This design was run with modified .lib files in place of the original ASAP7 PDK's. Gate delays, capacitances and power were changed (see the excerpt below), so these are not the results of the original ASAP7. The PDK's .lef, .gds and wire RC files are unchanged.

[config.mk]
export PLATFORM = asap7
export DESIGN_NAME = car_detector
export DESIGN_NICKNAME = d
export VERILOG_FILES = /design/src/rtl/car_detector.sv
export SDC_FILE = /design/constraint.sdc
export NUM_CORES = 1
export LEC_CHECK = 0
export ABC_AREA = 1
export BUFFER_PORTS_ARGS = -buffer_cell BUFx3_ASAP7_75t_R
export CAP_MARGIN = 10
export CELL_PAD_IN_SITES_DETAIL_PLACEMENT = 0
export CELL_PAD_IN_SITES_GLOBAL_PLACEMENT = 1
export CORE_AREA = 1.2 1.2 8.6 7
export CORNER = WC
export DETAILED_ROUTE_END_ITERATION = 6
export DIE_AREA = 0 0 9.8 8.2
export GPL_ROUTABILITY_DRIVEN = 1
export PLACE_DENSITY = 0.6
export RECOVER_POWER = 100
export SETUP_SLACK_MARGIN = 40.0
export SYNTH_ARGS = -nofsm -noshare
export SYNTH_HDL_FRONTEND = slang
export SYNTH_SLANG_ARGS = --single-unit
export WC_NLDM_LIB_FILES = /design/modified/asap7sc7p5t_AO_RVT_SS_nldm_211120.lib /design/modified/asap7sc7p5t_INVBUF_RVT_SS_nldm_220122.lib /design/modified/asap7sc7p5t_OA_RVT_SS_nldm_211120.lib /design/modified/asap7sc7p5t_SIMPLE_RVT_SS_nldm_211120.lib /design/modified/asap7sc7p5t_SEQ_RVT_SS_nldm_220123.lib
[constraint.sdc]
# times in ps, capacitances in fF
create_clock -name clk -period 327 [get_ports clk]
set_clock_uncertainty 20 [all_clocks]
set_input_delay 65.4 -clock clk [delete_from_list [all_inputs] [get_ports clk]]
set_output_delay 65.4 -clock clk [all_outputs]
set_load 10 [all_outputs]
[src/rtl/car_detector.sv]
// Two-beam car entry/exit detector: synchronizes the sensors and pulses in/out/err.
// Define DEBOUNCE_EN to insert a per-sensor debounce filter before the FSM.
module car_detector #(
  parameter int DEBOUNCE_CYCLES = 4
) (
  input  logic clk,
  input  logic reset,
  input  logic sens_a,
  input  logic sens_b,
  output logic in,
  output logic out,
  output logic err,
  output logic busy
);

  typedef enum logic [2:0] {
    IDLE, IN_A, IN_AB, IN_B, OUT_B, OUT_AB, OUT_A, ERR
  } state_t;

  if (DEBOUNCE_CYCLES < 1) begin : g_cfg_chk
    $error("DEBOUNCE_CYCLES must be at least 1");
  end

  state_t     state;
  logic [1:0] sync1;
  logic [1:0] sync2;
  logic [1:0] ab;
  logic       run;

  always_ff @(posedge clk or negedge reset) begin
    if (!reset) begin
      sync1 <= 2'b00;
      sync2 <= 2'b00;
      run   <= 1'b0;
    end else begin
      sync1 <= {sens_a, sens_b};
      sync2 <= sync1;
      run   <= 1'b1;
    end
  end

`ifdef DEBOUNCE_EN
  localparam int CW = $clog2(DEBOUNCE_CYCLES + 1);

  logic [1:0]    filt;
  logic [CW-1:0] cnt [2];

  // Accept a new level only after an unbroken run of matching samples.
  always_ff @(posedge clk or negedge reset) begin
    if (!reset) begin
      filt <= 2'b00;
      for (int i = 0; i < 2; i++) cnt[i] <= '0;
    end else begin
      for (int i = 0; i < 2; i++) begin
        if (sync2[i] == filt[i]) begin
          cnt[i] <= '0;
        end else if (cnt[i] == CW'(DEBOUNCE_CYCLES - 1)) begin
          filt[i] <= sync2[i];
          cnt[i]  <= '0;
        end else begin
          cnt[i] <= cnt[i] + CW'(1);
        end
      end
    end
  end

  assign ab = filt;
`else
  assign ab = sync2;
`endif

  always_ff @(posedge clk or negedge reset) begin
    if (!reset) begin
      state <= IDLE;
      in    <= 1'b0;
      out   <= 1'b0;
      err   <= 1'b0;
      busy  <= 1'b0;
    end else if (run) begin
      in  <= 1'b0;
      out <= 1'b0;
      err <= 1'b0;
      unique case (state)
        IDLE: begin
          unique case (ab)
            2'b00: ;
            2'b10: begin state <= IN_A;  busy <= 1'b1; end
            2'b01: begin state <= OUT_B; busy <= 1'b1; end
            default: begin
              state <= ERR; busy <= 1'b1; err <= 1'b1;
            end
          endcase
        end
        IN_A: begin
          unique case (ab)
            2'b10: ;
            2'b11: state <= IN_AB;
            2'b00: begin state <= IDLE; busy <= 1'b0; end
            default: begin state <= ERR; err <= 1'b1; end
          endcase
        end
        IN_AB: begin
          unique case (ab)
            2'b11: ;
            2'b01: state <= IN_B;
            2'b10: state <= IN_A;
            default: begin state <= ERR; err <= 1'b1; end
          endcase
        end
        IN_B: begin
          unique case (ab)
            2'b01: ;
            2'b00: begin
              state <= IDLE; busy <= 1'b0; in <= 1'b1;
            end
            2'b11: state <= IN_AB;
            default: begin state <= ERR; err <= 1'b1; end
          endcase
        end
        OUT_B: begin
          unique case (ab)
            2'b01: ;
            2'b11: state <= OUT_AB;
            2'b00: begin state <= IDLE; busy <= 1'b0; end
            default: begin state <= ERR; err <= 1'b1; end
          endcase
        end
        OUT_AB: begin
          unique case (ab)
            2'b11: ;
            2'b10: state <= OUT_A;
            2'b01: state <= OUT_B;
            default: begin state <= ERR; err <= 1'b1; end
          endcase
        end
        OUT_A: begin
          unique case (ab)
            2'b10: ;
            2'b00: begin
              state <= IDLE; busy <= 1'b0; out <= 1'b1;
            end
            2'b11: state <= OUT_AB;
            default: begin state <= ERR; err <= 1'b1; end
          endcase
        end
        default: begin
          if (ab == 2'b00) begin
            state <= IDLE;
            busy  <= 1'b0;
          end
        end
      endcase
    end
  end

endmodule

[asap7_excerpts/config.mk]
# From asap7/config.mk (excerpt)
# The design's config.mk overrides what is set with ?=.
export DONT_USE_CELLS          = *x1p*_ASAP7* *xp*_ASAP7*
export DONT_USE_CELLS          += SDF* ICG*
export IO_PLACER_H             ?= M4
export IO_PLACER_V             ?= M5
export MIN_ROUTING_LAYER       ?= M2
export MIN_CLK_ROUTING_LAYER   ?= M4
export MAX_ROUTING_LAYER       ?= M7
[asap7_excerpts/tech.lef]
# From asap7/lef/asap7_tech_1x_201209.lef (excerpt)
LAYER M1
  TYPE ROUTING ;
  DIRECTION VERTICAL ;
  PITCH 0.036 ;
  WIDTH 0.018 ;
END M1
LAYER M2
  TYPE ROUTING ;
  DIRECTION HORIZONTAL ;
  WIDTH 0.018 ;
  PITCH 0.045 0.036 ;
END M2
LAYER M3
  TYPE ROUTING ;
  DIRECTION VERTICAL ;
  PITCH 0.036 ;
  WIDTH 0.018 ;
END M3
LAYER M4
  TYPE ROUTING ;
  DIRECTION HORIZONTAL ;
  PITCH 0.048 ;
  WIDTH 0.024 ;
END M4
LAYER M5
  TYPE ROUTING ;
  DIRECTION VERTICAL ;
  PITCH 0.048 ;
  WIDTH 0.024 ;
END M5
LAYER M6
  TYPE ROUTING ;
  DIRECTION HORIZONTAL ;
  PITCH 0.064 ;
  WIDTH 0.032 ;
END M6
LAYER M7
  TYPE ROUTING ;
  DIRECTION VERTICAL ;
  PITCH 0.064 ;
  WIDTH 0.032 ;
  TYPE ROUTING ;
  DIRECTION VERTICAL ;
END M7
# From asap7/lef/asap7sc7p5t_28_R_1x_220121a.lef (excerpt)
SITE asap7sc7p5t
  CLASS CORE ;
  SIZE 0.054 BY 0.270 ;
END asap7sc7p5t
[asap7_excerpts/setRC.tcl]
# From asap7/setRC.tcl (excerpt)
# Resistance in kohm and capacitance in fF, per um of wire. Final timing uses extracted values instead.
set_layer_rc -layer M2 -resistance 4.62311E-02 -capacitance 1.84542E-01
set_layer_rc -layer M3 -resistance 3.63251E-02 -capacitance 1.53955E-01
set_layer_rc -layer M4 -resistance 2.03083E-02 -capacitance 1.89434E-01
set_layer_rc -layer M5 -resistance 1.93005E-02 -capacitance 1.71593E-01
set_layer_rc -layer M6 -resistance 1.18619E-02 -capacitance 1.76146E-01
set_layer_rc -layer M7 -resistance 1.25311E-02 -capacitance 1.47030E-01
set_wire_rc -signal -resistance 3.23151E-02 -capacitance 1.73323E-01
set_wire_rc -clock -resistance 5.13971E-02 -capacitance 1.44549E-01
[asap7_excerpts/modified/cells.lib]
/* Modified .lib (not the original ASAP7 values) */
/* An excerpt, not the whole library; the values are the modified ones that the flow read. It holds,
   for a selection of cell families, the type with the most total area after synthesis of the first
   run. It also covers part of the worst setup path after synthesis of the first run. Delay tables
   are given for some arcs of that path, cut to the rows and columns near its slews and loads. The
   other tables are samples, cut to their first index points. Units and nominal conditions, the same
   in each file, are given once. Everything else is left out. */
/* /design/modified/asap7sc7p5t_AO_RVT_SS_nldm_211120.lib (modified) */
library (asap7sc7p5t_AO_RVT_SS_nldm_211120) {
  delay_model : table_lookup;
  capacitive_load_unit (1,ff);
  leakage_power_unit : "1pW";
  time_unit : "1ps";
  voltage_unit : "1V";
  nom_voltage : 0.63;
  lu_table_template (delay_template_7x7_x1) {
    variable_1 : input_net_transition;
    variable_2 : total_output_net_capacitance;
  }
  cell (AOI21x1_ASAP7_75t_R) {
    area : 0.11664;
    leakage_power () {
      value : 1844.95;
    }
    pin (Y) {
      direction : output;
      function : "(!A1 * !B) + (!A2 * !B)";
      timing () {
        related_pin : "A1";
        timing_sense : negative_unate;
        timing_type : combinational;
        cell_rise (delay_template_7x7_x1) {
          index_1 ("5, 10, 20");
          index_2 ("0.36, 0.72");
          values ( \
            "9.39471, 11.3121", \
            "10.3221, 12.2534", \
            "12.0771, 14.1027" \
          );
        }
      }
    }
    pin (A1) {
      direction : input;
      capacitance : 1.1324;
      rise_capacitance : 1.12289;
      fall_capacitance : 1.1324;
    }
    pin (A2) {
      direction : input;
      capacitance : 0.973887;
      rise_capacitance : 0.973887;
      fall_capacitance : 0.971413;
    }
    pin (B) {
      direction : input;
      capacitance : 1.17298;
      rise_capacitance : 1.17298;
      fall_capacitance : 1.17066;
    }
  }
}
/* /design/modified/asap7sc7p5t_INVBUF_RVT_SS_nldm_220122.lib (modified) */
library (asap7sc7p5t_INVBUF_RVT_SS_nldm_211120) {
  lu_table_template (delay_template_7x7_x1) {
    variable_1 : input_net_transition;
    variable_2 : total_output_net_capacitance;
  }
  power_lut_template (power_template_7x7_x1) {
    variable_1 : input_transition_time;
    variable_2 : total_output_net_capacitance;
  }
  cell (BUFx6f_ASAP7_75t_R) {
    area : 0.1458;
    leakage_power () {
      value : 2885.43;
    }
    pin (Y) {
      direction : output;
      function : "A";
      timing () {
        related_pin : "A";
        timing_sense : positive_unate;
        timing_type : combinational;
        cell_rise (delay_template_7x7_x1) {
          index_1 ("5, 10, 20");
          index_2 ("2.88, 5.76");
          values ( \
            "14.3734, 17.0249", \
            "15.7048, 18.4014", \
            "18.2632, 20.8925" \
          );
        }
      }
    }
    pin (A) {
      direction : input;
      capacitance : 1.49978;
      rise_capacitance : 1.49978;
      fall_capacitance : 1.49815;
    }
  }
  cell (INVx1_ASAP7_75t_R) {
    area : 0.04374;
    leakage_power () {
      value : 558.655;
    }
    pin (Y) {
      direction : output;
      function : "!A";
      internal_power () {
        related_pin : "A";
        rise_power (power_template_7x7_x1) {
          index_1 ("5, 10, 20");
          index_2 ("0.72, 1.44");
          values ( \
            "0.07095, 0.0720453", \
            "0.0689218, 0.070483", \
            "0.0665979, 0.0676772" \
          );
        }
      }
    }
    pin (A) {
      direction : input;
      capacitance : 0.862361;
      rise_capacitance : 0.862361;
      fall_capacitance : 0.861387;
    }
  }
  cell (INVx2_ASAP7_75t_R) {
    area : 0.05832;
    pin (Y) {
      direction : output;
      function : "!A";
      timing () {
        related_pin : "A";
        timing_sense : negative_unate;
        timing_type : combinational;
        cell_rise (delay_template_7x7_x1) {
          index_1 ("10, 20, 40");
          index_2 ("2.88, 5.76");
          values ( \
            "8.32132, 13.2421", \
            "10.276, 15.1944", \
            "13.8027, 19.1672" \
          );
        }
      }
    }
    pin (A) {
      direction : input;
      capacitance : 1.65295;
      rise_capacitance : 1.65295;
      fall_capacitance : 1.6504;
    }
  }
}
/* /design/modified/asap7sc7p5t_OA_RVT_SS_nldm_211120.lib (modified) */
library (asap7sc7p5t_OA_RVT_SS_nldm_211120) {
  lu_table_template (delay_template_7x7_x1) {
    variable_1 : input_net_transition;
    variable_2 : total_output_net_capacitance;
  }
  cell (OA22x2_ASAP7_75t_R) {
    area : 0.1458;
    leakage_power () {
      value : 1814.66;
    }
    pin (Y) {
      direction : output;
      function : "(A1 * B1) + (A1 * B2) + (A2 * B1) + (A2 * B2)";
      timing () {
        related_pin : "A1";
        timing_sense : positive_unate;
        timing_type : combinational;
        cell_rise (delay_template_7x7_x1) {
          index_1 ("5, 10");
          index_2 ("1.44, 2.88");
          values ( \
            "23.3829, 27.6971", \
            "24.5197, 28.8507" \
          );
        }
      }
    }
    pin (A1) {
      direction : input;
      capacitance : 0.54595;
      rise_capacitance : 0.541495;
      fall_capacitance : 0.54595;
    }
    pin (A2) {
      direction : input;
      capacitance : 0.587152;
      rise_capacitance : 0.58708;
      fall_capacitance : 0.587152;
    }
    pin (B1) {
      direction : input;
      capacitance : 0.49761;
      rise_capacitance : 0.49761;
      fall_capacitance : 0.497188;
    }
    pin (B2) {
      direction : input;
      capacitance : 0.554407;
      rise_capacitance : 0.554407;
      fall_capacitance : 0.548792;
    }
  }
}
/* /design/modified/asap7sc7p5t_SIMPLE_RVT_SS_nldm_211120.lib (modified) */
library (asap7sc7p5t_SIMPLE_RVT_SS_nldm_211120) {
  lu_table_template (delay_template_7x7_x1) {
    variable_1 : input_net_transition;
    variable_2 : total_output_net_capacitance;
  }
  power_lut_template (power_template_7x7_x1) {
    variable_1 : input_transition_time;
    variable_2 : total_output_net_capacitance;
  }
  cell (AND3x4_ASAP7_75t_R) {
    area : 0.20412;
    leakage_power () {
      value : 4005.32;
    }
    pin (Y) {
      direction : output;
      function : "(A * B * C)";
      timing () {
        related_pin : "A";
        timing_sense : positive_unate;
        timing_type : combinational;
        cell_rise (delay_template_7x7_x1) {
          index_1 ("20, 40, 80");
          index_2 ("2.88, 5.76, 11.52");
          values ( \
            "30.1218, 34.9811, 43.1102", \
            "34.7662, 39.6489, 47.8621", \
            "42.1998, 47.0973, 55.3658" \
          );
        }
      }
    }
    pin (A) {
      direction : input;
      capacitance : 1.37588;
      rise_capacitance : 1.37519;
      fall_capacitance : 1.37588;
    }
    pin (B) {
      direction : input;
      capacitance : 1.31371;
      rise_capacitance : 1.31371;
      fall_capacitance : 1.26502;
    }
    pin (C) {
      direction : input;
      capacitance : 1.36086;
      rise_capacitance : 1.36086;
      fall_capacitance : 1.30912;
    }
  }
  cell (NAND2x2_ASAP7_75t_R) {
    area : 0.1458;
    leakage_power () {
      value : 1448.25;
    }
    pin (Y) {
      direction : output;
      function : "(!A) + (!B)";
      timing () {
        related_pin : "A";
        timing_sense : negative_unate;
        timing_type : combinational;
        cell_rise (delay_template_7x7_x1) {
          index_1 ("20, 40, 80");
          index_2 ("5.76, 11.52");
          values ( \
            "30.5601, 47.2119", \
            "37.4123, 53.9777", \
            "49.9559, 67.1814" \
          );
        }
      }
    }
    pin (A) {
      direction : input;
      capacitance : 2.00617;
      rise_capacitance : 2.00617;
      fall_capacitance : 1.93797;
    }
    pin (B) {
      direction : input;
      capacitance : 2.14026;
      rise_capacitance : 2.14026;
      fall_capacitance : 2.13768;
    }
  }
  cell (NOR2x1_ASAP7_75t_R) {
    area : 0.08748;
    leakage_power () {
      value : 662.74;
    }
    pin (Y) {
      direction : output;
      function : "(!A * !B)";
      internal_power () {
        related_pin : "B";
        rise_power (power_template_7x7_x1) {
          index_1 ("5, 10");
          index_2 ("0.72, 1.44");
          values ( \
            "0.186226, 0.188936", \
            "0.181232, 0.184484" \
          );
        }
      }
    }
    pin (A) {
      direction : input;
      capacitance : 1.10944;
      rise_capacitance : 1.07745;
      fall_capacitance : 1.10944;
    }
    pin (B) {
      direction : input;
      capacitance : 1.12767;
      rise_capacitance : 1.12767;
      fall_capacitance : 1.12564;
    }
  }
  cell (NOR2x2_ASAP7_75t_R) {
    area : 0.1458;
    pin (Y) {
      direction : output;
      function : "(!A * !B)";
      timing () {
        related_pin : "B";
        timing_sense : negative_unate;
        timing_type : combinational;
        cell_rise (delay_template_7x7_x1) {
          index_1 ("10, 20");
          index_2 ("1.44, 2.88");
          values ( \
            "7.16227, 9.6641", \
            "8.67261, 11.1698" \
          );
        }
      }
    }
    pin (A) {
      direction : input;
      capacitance : 2.13595;
      rise_capacitance : 2.07508;
      fall_capacitance : 2.13595;
    }
    pin (B) {
      direction : input;
      capacitance : 2.27412;
      rise_capacitance : 2.27412;
      fall_capacitance : 2.27115;
    }
  }
  cell (NOR3x1_ASAP7_75t_R) {
    area : 0.16038;
    pin (Y) {
      direction : output;
      function : "(!A * !B * !C)";
      timing () {
        related_pin : "B";
        timing_sense : negative_unate;
        timing_type : combinational;
        cell_fall (delay_template_7x7_x1) {
          index_1 ("10, 20");
          index_2 ("1.44, 2.88, 5.76");
          values ( \
            "10.2604, 13.996, 21.3125", \
            "12.0967, 15.85, 23.2527" \
          );
        }
      }
    }
    pin (A) {
      direction : input;
      capacitance : 1.45925;
      rise_capacitance : 1.45925;
      fall_capacitance : 1.4537;
    }
    pin (B) {
      direction : input;
      capacitance : 1.41452;
      rise_capacitance : 1.37212;
      fall_capacitance : 1.41452;
    }
    pin (C) {
      direction : input;
      capacitance : 1.36128;
      rise_capacitance : 1.31057;
      fall_capacitance : 1.36128;
    }
  }
  cell (TIEHIx1_ASAP7_75t_R) {
    area : 0.04374;
    leakage_power () {
      value : 0.654542;
    }
    pin (H) {
      direction : output;
      function : "1";
    }
  }
}
/* /design/modified/asap7sc7p5t_SEQ_RVT_SS_nldm_220123.lib (modified) */
library (asap7sc7p5t_SEQ_RVT_SS_nldm_220123) {
  lu_table_template (delay_template_7x7) {
    variable_1 : input_net_transition;
    variable_2 : total_output_net_capacitance;
  }
  power_lut_template (passive_power_template_7x1) {
    variable_1 : input_transition_time;
  }
  cell (DFFASRHQNx1_ASAP7_75t_R) {
    area : 0.37908;
    leakage_power () {
      value : 3964.35;
    }
    pin (QN) {
      direction : output;
      function : "IQN";
      timing () {
        related_pin : "CLK";
        timing_sense : non_unate;
        timing_type : rising_edge;
        cell_fall (delay_template_7x7) {
          index_1 ("5, 10, 20");
          index_2 ("5.76, 11.52");
          values ( \
            "69.6886, 87.9816", \
            "70.7202, 89.0333", \
            "72.7877, 91.0896" \
          );
        }
      }
    }
    pin (CLK) {
      direction : input;
      capacitance : 0.620594;
      rise_capacitance : 0.620594;
      fall_capacitance : 0.619756;
      internal_power () {
        when : "(!D * !RESETN * !SETN * !QN)";
        rise_power (passive_power_template_7x1) {
          index_1 ("5, 10");
          values ( \
            "0.214391, 0.212803" \
          );
        }
      }
    }
    pin (D) {
      direction : input;
      capacitance : 0.75477;
      rise_capacitance : 0.75477;
      fall_capacitance : 0.746021;
    }
    pin (RESETN) {
      direction : input;
      capacitance : 1.00676;
      rise_capacitance : 1.00676;
      fall_capacitance : 1.00252;
    }
    pin (SETN) {
      direction : input;
      capacitance : 1.46777;
      rise_capacitance : 1.46777;
      fall_capacitance : 1.46704;
    }
    ff (IQN,IQNN) {
      clear : "!SETN";
      clocked_on : "CLK";
      next_state : "!D";
      preset : "!RESETN";
    }
  }
}
The following results are with the modified .lib, not the original.
Cells and area after synthesis of the first run, for the excerpt's cell types.
Cells by type: DFFASRHQNx1 (number 12, total area 4.549 um^2); NOR2x1 (number 24, total area 2.100 um^2); NOR3x1 (number 11, total area 1.764 um^2); INVx1 (number 19, total area 0.831 um^2); AOI21x1 (number 7, total area 0.816 um^2); NOR2x2 (number 4, total area 0.583 um^2); BUFx6f (number 2, total area 0.292 um^2); NAND2x2 (number 2, total area 0.292 um^2); AND3x4 (number 1, total area 0.204 um^2); INVx2 (number 3, total area 0.175 um^2); OA22x2 (number 1, total area 0.146 um^2); TIEHIx1 (number 1, total area 0.044 um^2); types not in the excerpt (10) (number 17, total area 2.172 um^2); all cells (number 104, total area 13.968 um^2).

Worst setup path after synthesis of the first run, arc by arc. Ideal clock, no wire load.

Kind: reg2reg. Clock arrival at the launching flip-flop: 0.0 ps.

Arcs: DFFASRHQNx1 (timing arc CLK to QN, edge in and out rise to fall, input transition 0.0 ps, output load 6.43 fF, arc delay 70.8 ps, arrival at the output 70.8 ps); NAND2x2 (timing arc A to Y, edge in and out fall to rise, input transition 52.1 ps, output load 6.66 fF, arc delay 43.8 ps, arrival at the output 114.6 ps); AND3x4 (timing arc A to Y, edge in and out rise to rise, input transition 56.9 ps, output load 2.95 fF, arc delay 38.0 ps, arrival at the output 152.7 ps); NOR3x2 (timing arc A to Y, edge in and out rise to fall, input transition 17.4 ps, output load 4.56 fF, arc delay 12.8 ps, arrival at the output 165.5 ps); INVx2 (timing arc A to Y, edge in and out fall to rise, input transition 24.3 ps, output load 4.12 fF, arc delay 13.2 ps, arrival at the output 178.7 ps); NOR3x1 (timing arc B to Y, edge in and out rise to fall, input transition 18.1 ps, output load 2.27 fF, arc delay 13.9 ps, arrival at the output 192.6 ps); NOR2x2 (timing arc B to Y, edge in and out fall to rise, input transition 19.5 ps, output load 0.75 fF, arc delay 7.4 ps, arrival at the output 200.0 ps).

Data arrival time: 200.0 ps. Data required time: 288.8 ps. Slack: 88.8 ps.

The following results are with the modified .lib, not the original.
==> results_dict.tcl, run 1 <==
set metrics [dict create \
    total_power_mw 0.223 \
    slew_viol_final 0 \
    die_y_microns 8.20 \
    clkTransAtPathRegs_ps 33 \
    post_cts_resized 0 \
    vias 838 \
    synth.distinct_cells 22 \
    cts_buffers 3 \
    first_global_vias 811 \
    p_per_area_nw_per_um2 14000 \
    crit_slowest_cell "DFFASRHQNx1" \
    path_delay_family "simple AND/OR/NAND/NOR gates" \
    hold_class "in -> async" \
    htreeDepth 1 \
    grt_overflow_total 0 \
    drt_iter0_drc 9 \
    tritoncts "done" \
    critPathLaunchType "flip-flop" \
    grt_pass1_wl_microns 380 \
    finalCritPeriodShare 0.862 \
    final_nets 131 \
    fmax_ghz 3.55 \
    rsz0062_at_grt "false" \
    post-route-drc-count 0 \
    grt.total_usage 0.0369 \
    wire_per_inst_microns 1.35 \
    fillers 209 \
    reg2reg_depth 6 \
    synth_warnings 1 \
    cts-root-buf "BUFx2" \
    core_sq_um 39.7 \
    hold_viol 0 \
    cp_max_fo 6 \
    worstSetupPathType "reg -> reg" \
    postSynthCellCount 104 \
    crit_cells 6 \
    die_x_microns 9.80 \
    status "finished clean" \
    rows 20 \
    relSlewSlack 0.644 \
    p_leak_nw 94.5 \
    grt_max_degree 13 \
    worst_ep_required_time_ps 337 \
    drive_above_1_share 0.230 \
    postSynthAreaPerCell_sq_um 0.134 \
    cts_buffer_depth 2 \
    yosysSeqAreaShare 0.326 \
    place.gp.congestion 0.516 \
    setup_viol 0 \
    n_antenna_cell 0 \
    hold_slack_ps 13.7 \
    area_growth_pct 14.2 \
    port_buffers 7 \
    io-pin-count 8 \
    ant_nets 0 \
    min_period_ps 282 \
    wirelength_microns 224 \
    drv_cap 0 \
    clock_sinks 12 \
    avgViaCountPerCell 5.05 \
    ys_seq_elements 12 \
    cp_slowest_stage_delay_ps 77 \
    path_buf_inv 1 \
    path_cells "NAND2x1, AND3x4, NOR3x2, INVx2, NOR3x1, NOR2x2" \
    initial_core_util 0.352 \
    worstSetupEndpointType "flip-flop" \
    hpwl_microns 189 \
    drtPass1Iterations 2 \
    cp.arrival_ps 292 \
    tightest_slew_ps 114 \
    ir_drop_uv 3060 \
    clock_latency_ps 47 \
    dieArea_sq_um 80.4 \
    tns_ps 0 \
    netlist_area_sq_um 14.0 \
]
[path summary, 6_finish.rpt]
path / endpoint / slack [ps] / from
worst max-delay path: state[0] / 45 / ab[0]
worst min-delay path: busy / 14 / reset
worst max register to register: state[0] / 45 / ab[0]
worst min register to register: ab[0] / 16 / sync1[0]
max in group asynchronous: state[2] / 255 / reset
min in group clk: ab[0] / 16 / sync1[0]
[state kept, by name, summed over array words and instances (netlist names)]
register  count
out           1
ab            2
run           1
err           1
state         3
sync1         2
in            1
busy          1
[metrics by stage]
stage          cell area [sq um]  std cells  utilization  setup slack (ps)
2_1_floorplan               14.5        116            -              88.8
3_3_place_gp                15.7        160        0.396              71.5
3_5_place_dp                15.7        160        0.396              72.9
4_1_cts                     16.2        166        0.408              69.2
5_1_grt                     16.0        166        0.402              34.5
6_report                    16.0        166        0.402              45.0
[timing repair]
item	in CTS	in global routing
hold buffers	2	0
endpoints found under the hold margin	2	0
setup buffers	0	0
[final cells by class]
| type | instances | area (sq um) | area share |
|---|---|---|---|
| tap | 40 | 1.17 | 0.0731 |
| timing repair buffer | 9 | 0.656 | 0.0411 |
| multi-input combinational | 63 | 7.44 | 0.466 |
| clock buffer | 4 | 0.335 | 0.0210 |
| inverter | 25 | 1.24 | 0.0777 |
| tie | 13 | 0.569 | 0.0356 |
| sequential | 12 | 4.55 | 0.285 |
[placed cells by master, fill, tap and decap left out]
master	synthesis	final
AND2x2	2	2
AND3x4	1	1
AO21x1	2	2
AO32x1	2	2
AOI21x1	7	7
BUFx2	0	12
BUFx4f	0	1
DFFASRHQNx1	12	12
INVx1	19	20
INVx2	3	3
INVx3	2	1
INVx6	1	1
NAND2x1	3	5
NOR2x1	24	24
NOR2x2	4	4
NOR3x1	11	11
NOR3x2	2	2
OA21x2	1	1
OA22x2	1	1
OAI21x1	1	1
TIEHIx1	1	13
[Yosys cell counts (all sizes together)]
library cell,count,area (sq um)
NOR2,28,2.68
INV,25,1.27
NOR3,13,2.35
DFFASRHQN,12,4.55
AOI21,7,0.816
NAND2,5,0.554
BUF,3,0.554
AND2,2,0.175
AO21,2,0.175
AO32,2,0.233
AND3,1,0.204
OA21,1,0.102
OA22,1,0.146
OAI21,1,0.117
TIEHI,1,0.0437
[kinds of logic (layout without fill, tap and decap cells)]
family | Yosys count | count (layout) | synth area share
buffers and inverters | 28 | 38 | 0.130
AND/OR/NAND/NOR | 49 | 49 | 0.427
AO/OA/AOI/OAI | 14 | 14 | 0.114
flip-flops | 12 | 12 | 0.326
other | 1 | 13 | 0.00313
[worst register-to-register path: cells and delay by family (launching register included)]
family / cells / stage delay (ps)
buf+inv: 1 / 15
flops: 1 / 77
simple gates: 5 / 154
[power breakdown]
part,switching (mW),internal (mW)
registers,0.0204,0.0416
logic,0.0973,0.0393
clock network,0.0154,0.00894
[metal layers]
metal / track usage / up-vias / wire length, microns
M7: 0 / - / 0
M6: 0 / 0 / 0
M5: 0.00742 / 0 / 4
M4: 0.0158 / 6 / 12
M3: 0.0667 / 26 / 104
M2: 0.0901 / 462 / 103
M1: - / 344 / -
(Power assumes the default switching activity.)
==> run 2: changes to the inputs <==
PLACE_DENSITY = default   (was 0.6)
PLACE_DENSITY_LB_ADDON = 0.2   (was default)
The following results are with the modified .lib, not the original.
==> results_dict.tcl, run 2 (synthesis results as in run 1) <==
set metrics [dict create \
    top_register "state" \
    ant_nets 0 \
    grt_pass1_wl_microns 396 \
    wire_per_inst_microns 1.40 \
    area_growth_pct 14.2 \
    p_comb_frac 0.614 \
    tritoncts "done" \
    postPlaceCellArea_sq_um 15.7 \
    postCtsSetupBuffers 0 \
    swShare 0.598 \
    cts_buffers 3 \
    m3_usage 0.0710 \
    ff2ff_setup_slack_ps 48 \
    initial_core_util 0.352 \
    slew_viol_final 0 \
    hold_class "in -> async" \
    status "finished clean" \
    reg2reg_depth 6 \
    layout_commonest_cell "NOR2x1" \
    hold_slack_ps 11.8 \
    grt_max_degree 13 \
    die_y_microns 8.20 \
    r2r-end "state[2]" \
    intPower_mw 0.0899 \
    wirelength_microns 232 \
    layout_common_cells "NOR2x1 (24), INVx1 (20), TIEHIx1 (13)" \
    hold_viol 0 \
    p_seq_frac 0.277 \
    path_cells "NAND2x1, AND3x4, NOR3x2, INVx2, NOR3x1, NOR2x2" \
    grt_overflow_total 0 \
    post_cts_resized 0 \
    clock_sinks 12 \
    fin_util 0.402 \
    rows 20 \
    worstSetupPathType "reg -> reg" \
    min_period_ps 279 \
    cp.arrival_ps 289 \
    rsz0062_at_grt "false" \
    r2r-start "ab[0]" \
    grt_busiest_layer "M2" \
    avgViaCountPerCell 5.00 \
    relSlewSlack 0.658 \
    dieArea_sq_um 80.4 \
    clock_latency_ps 47 \
    worst_ep_required_time_ps 337 \
    design_area_sq_um 16.0 \
    grt_util_m4 0.0148 \
    p_sw_mw 0.134 \
    p_leak_nw 94.5 \
    io-pin-count 8 \
    die_x_microns 9.80 \
    n_antenna_cell 0 \
    core_sq_um 39.7 \
    final_nets 131 \
    m2_usage 0.0922 \
    crit_slowest_cell "DFFASRHQNx1" \
    cp_slowest_stage_delay_ps 77 \
    critPathLaunchType "flip-flop" \
    place.gp.congestion 0.522 \
    port_buffers 7 \
    grt.total_usage 0.0383 \
    drv_cap 0 \
    clkTransAtPathRegs_ps 34 \
    ir_drop_uv 3350 \
    tns_ps 0 \
    p_per_area_nw_per_um2 14000 \
    fmax_ghz 3.58 \
    tightest_slew_ps 109 \
    dp_slack_ps 75.0 \
    hpwl_microns 198 \
    placedCellCount 160 \
    fillers 199 \
    first_global_vias 858 \
    htreeDepth 1 \
    drive_above_1_share 0.230 \
    cts_buffer_depth 2 \
    cts-root-buf "BUFx2" \
    finalCritPeriodShare 0.854 \
    drtPass1Iterations 2 \
    drt_iter0_drc 17 \
    setup_viol 0 \
    post-route-drc-count 0 \
    setup_ws_ps 47.6 \
    clkPwrFrac 0.109 \
    instances_no_fill 166 \
    largest_reg_flops 3 \
    total_power_mw 0.224 \
    cp_max_fo 6 \
    vias 830 \
    worstSetupEndpointType "flip-flop" \
]
[run 2: critical path: cells and delay by family (launching register included)]
kind | cells | cell delay, ps
AND/OR/NAND/NOR | 5 | 150
flip-flops | 1 | 77
buffers and inverters | 1 | 14
[run 2: cell type report]
cell class                      count  area, sq um  area share
Clock buffer                        4        0.335      0.0210
Inverter                           25         1.24      0.0777
Tie cell                           13        0.569      0.0356
Tap cell                           40         1.17      0.0731
Timing Repair Buffer                9        0.656      0.0411
Multi-Input combinational cell     63         7.44       0.466
Sequential cell                    12         4.55       0.285
[run 2: repair_timing]
item	in CTS	in global routing
setup endpoints to repair	0	0
hold buffers	2	0
hold endpoints to repair	2	0
[run 2: layer usage]
layer  vias to the layer above  wire [microns]
M3                          21             103
M2                         456             114
M1                         345               -
M4                           8               8
M5                           0               6
M7                           -               0
M6                           0               0
[run 2: worst max-delay path by stage]
| stage | depth (start not counted) | from | to |
|---|---|---|---|
| floorplan | 6 | ab[0] | state[0] |
| global placement | 6 | ab[0] | state[2] |
| detailed placement | 6 | ab[0] | state[2] |
| CTS | 6 | ab[0] | state[2] |
| global route | 6 | ab[0] | state[2] |
| finish | 6 | ab[0] | state[2] |
[run 2: power by group through the flow]
stage | logic (mW) | clock network, mW | registers (mW)
after floorplan | 0.151 | 0 | 0.0491
after global placement | 0.141 | 0 | 0.0643
after detailed placement | 0.140 | 0 | 0.0643
after CTS | 0.141 | 0.0248 | 0.0636
after global routing | 0.145 | 0.0259 | 0.0633
final | 0.138 | 0.0244 | 0.0620
==> run 3: changes to the inputs <==
ABC_AREA = 0   (was 1)
CORE_AREA = 1.2 1.2 7.7 6.3   (was 1.2 1.2 8.6 7)
DIE_AREA = 0 0 8.9 7.5   (was 0 0 9.8 8.2)
GPL_TIMING_DRIVEN = 0   (was default)
The following results are with the modified .lib, not the original.
==> results_dict.tcl, run 3 <==
set metrics [dict create \
    post_cts_resized 0 \
    relSlewSlack 0.755 \
    n_antenna_cell 0 \
    status "finished clean" \
    reg2reg_depth 5 \
    core_sq_um 31.2 \
    dieArea_sq_um 66.8 \
    wire_per_inst_microns 1.43 \
    ys_seq_elements 12 \
    finalCritPeriodShare 0.798 \
    p_leak_nw 89.9 \
    total_power_mw 0.151 \
    synth_comb_area_leader "simple AND/OR/NAND/NOR gates" \
    area_growth_pct 21.9 \
    grt_pass1_wl_microns 326 \
    worstSetupEndpointType "flip-flop" \
    rsz0062_at_grt "false" \
    drt_iter0_drc 47 \
    die_y_microns 7.50 \
    cp.arrival_ps 284 \
    netlist.area_leader.share 0.427 \
    fmax_ghz 3.83 \
    drtPass1Iterations 3 \
    dp_slack_ps 73.5 \
    hold_viol 0 \
    clkTransAtPathRegs_ps 30 \
    design_area_sq_um 13.0 \
    async_reset_ff_frac 1.00 \
    cp_max_fo 10 \
    layout_commonest_cell "BUFx2" \
    port_buffers 7 \
    setup_ws_ps 66.0 \
    final_nets 108 \
    tritoncts "done" \
    grt_overflow_total 0 \
    wirelength_microns 198 \
    rows 18 \
    instances_no_fill 138 \
    grt_max_degree 13 \
    drv_cap 0 \
    fillers 188 \
    postCtsSetupBuffers 0 \
    placedCellCount 133 \
    ir_drop_uv 1930 \
    setup_viol 0 \
    hold_class "in -> async" \
    cts_buffers 3 \
    worstSetupPathType "reg -> reg" \
    yosysSeqAreaShare 0.427 \
    postSynthAreaPerCell_sq_um 0.136 \
    avgViaCountPerCell 5.83 \
    critPathLaunchType "flip-flop" \
    largest_reg_flops 3 \
    synthSimpleGateAreaFrac 0.226 \
    synth.distinct_cells 23 \
    synthFlopType "DFFASRHQNx1" \
    worst_ep_required_time_ps 350 \
    first_global_vias 744 \
    initial_core_util 0.341 \
    synth_common_cells "DFFASRHQNx1 (12), INVx1 (11), AND3x1 (6), AO21x1 (6), OR3x1 (6)" \
    postPlaceCellArea_sq_um 12.8 \
    layout_common_cells "BUFx2 (14), TIEHIx1 (13), DFFASRHQNx1 (12)" \
    p_per_area_nw_per_um2 11600 \
    postSynthCellCount 78 \
    tightest_slew_ps 78.4 \
    synth_area_leader_cell "DFFASRHQNx1" \
    drive_above_1_share 0.304 \
    clock_latency_ps 45 \
    netlist_area_sq_um 10.6 \
    yosysMostFrequentCell "DFFASRHQNx1" \
    cts-root-buf "BUFx2" \
    die_x_microns 8.90 \
    htreeDepth 1 \
    ant_nets 0 \
    synthAdderAreaFrac 0 \
    cts_buffer_depth 2 \
    clock_sinks 12 \
    place.gp.congestion 0.494 \
    top_register "state" \
    synth_compound_area_frac 0.214 \
    synth_xor_area_frac 0.0151 \
    tns_ps 0 \
    post-route-drc-count 0 \
    ctsHoldBuffers 1 \
    min_period_ps 261 \
    synth_warnings 1 \
    slew_viol_final 0 \
    vias 804 \
    io-pin-count 8 \
    grt.total_usage 0.0386 \
    hpwl_microns 139 \
    netlist_top_cells_area "DFFASRHQNx1 (43%), AND3x1 (4.9%), AO21x1 (4.9%), OR3x1 (4.9%), INVx1 (4.5%)" \
]
-- run 3: cell count changes after synthesis, sizes merged, moves of 3 or more --
| cell | before | now |
|---|---|---|
| AND3 | 1 | 6 |
| AO22 | 0 | 3 |
| NOR3 | 13 | 0 |
| OA21 | 1 | 4 |
| OA211 | 0 | 3 |
| INV | 25 | 12 |
| AO21 | 2 | 6 |
| OR3 | 0 | 6 |
| AOI21 | 7 | 0 |
| NOR2 | 28 | 4 |
-- run 3: cell families (layout without fill, tap and decap cells) --
group           after synthesis  after routing
xor+xnor                      1              1
buf+inv                      17             29
compound gates               21             21
simple gates                 26             26
flops                        12             12
other cells                   1             13
-- run 3: worst max-delay path: stages (launching register included) --
cell,delay (ps)
DFFASRHQNx1,59
BUFx2,44
NOR2x2,15
OA211x2,36
OR4x1,43
OA211x2,39
-- run 3: path summary, 6_finish.rpt --
check	startpoint	endpoint	slack [ps]
max	state[0]	err	66
min	reset	sync1[0]	14
max reg2reg	state[0]	err	66
min reg2reg	sync1[1]	ab[1]	16
max in group asynchronous	reset	state[1]	254
min in group clk	sync1[1]	ab[1]	16
-- run 3: routing by layer --
metal	track usage	routed length, microns	up-vias
M7	0	0	-
M6	0	0	0
M5	0.00825	4	0
M4	0.0231	16	8
M3	0.0738	102	39
M2	0.0835	74	450
M1	-	-	307
-- run 3: cell type report --
| cell class | instances | area [sq um] | share of cell area |
|---|---|---|---|
| multi-input combinational | 48 | 4.84 | 0.373 |
| sequential | 12 | 4.55 | 0.351 |
| tap | 36 | 1.05 | 0.0809 |
| timing repair buffer | 9 | 0.656 | 0.0506 |
| tie | 13 | 0.569 | 0.0438 |
| buffer | 5 | 0.554 | 0.0427 |
| inverter | 12 | 0.539 | 0.0416 |
| clock buffer | 3 | 0.219 | 0.0169 |
-- run 3: where the power goes --
| part | total [mW] | internal (mW) | switching, mW |
|---|---|---|---|
| Combinational | 0.0809 | 0.0261 | 0.0547 |
| Clock | 0.0197 | 0.00567 | 0.0141 |
| Sequential | 0.0500 | 0.0410 | 0.00895 |
| Total | 0.151 | 0.0728 | 0.0778 |
-- run 3: through the flow --
step	utilization	hold slack, ps
final	0.416	14.2
after global routing	0.416	13.5
after CTS	0.420	0.502
after detailed placement	0.411	17.3
after global placement	0.411	17.1
after floorplan	-	17.0
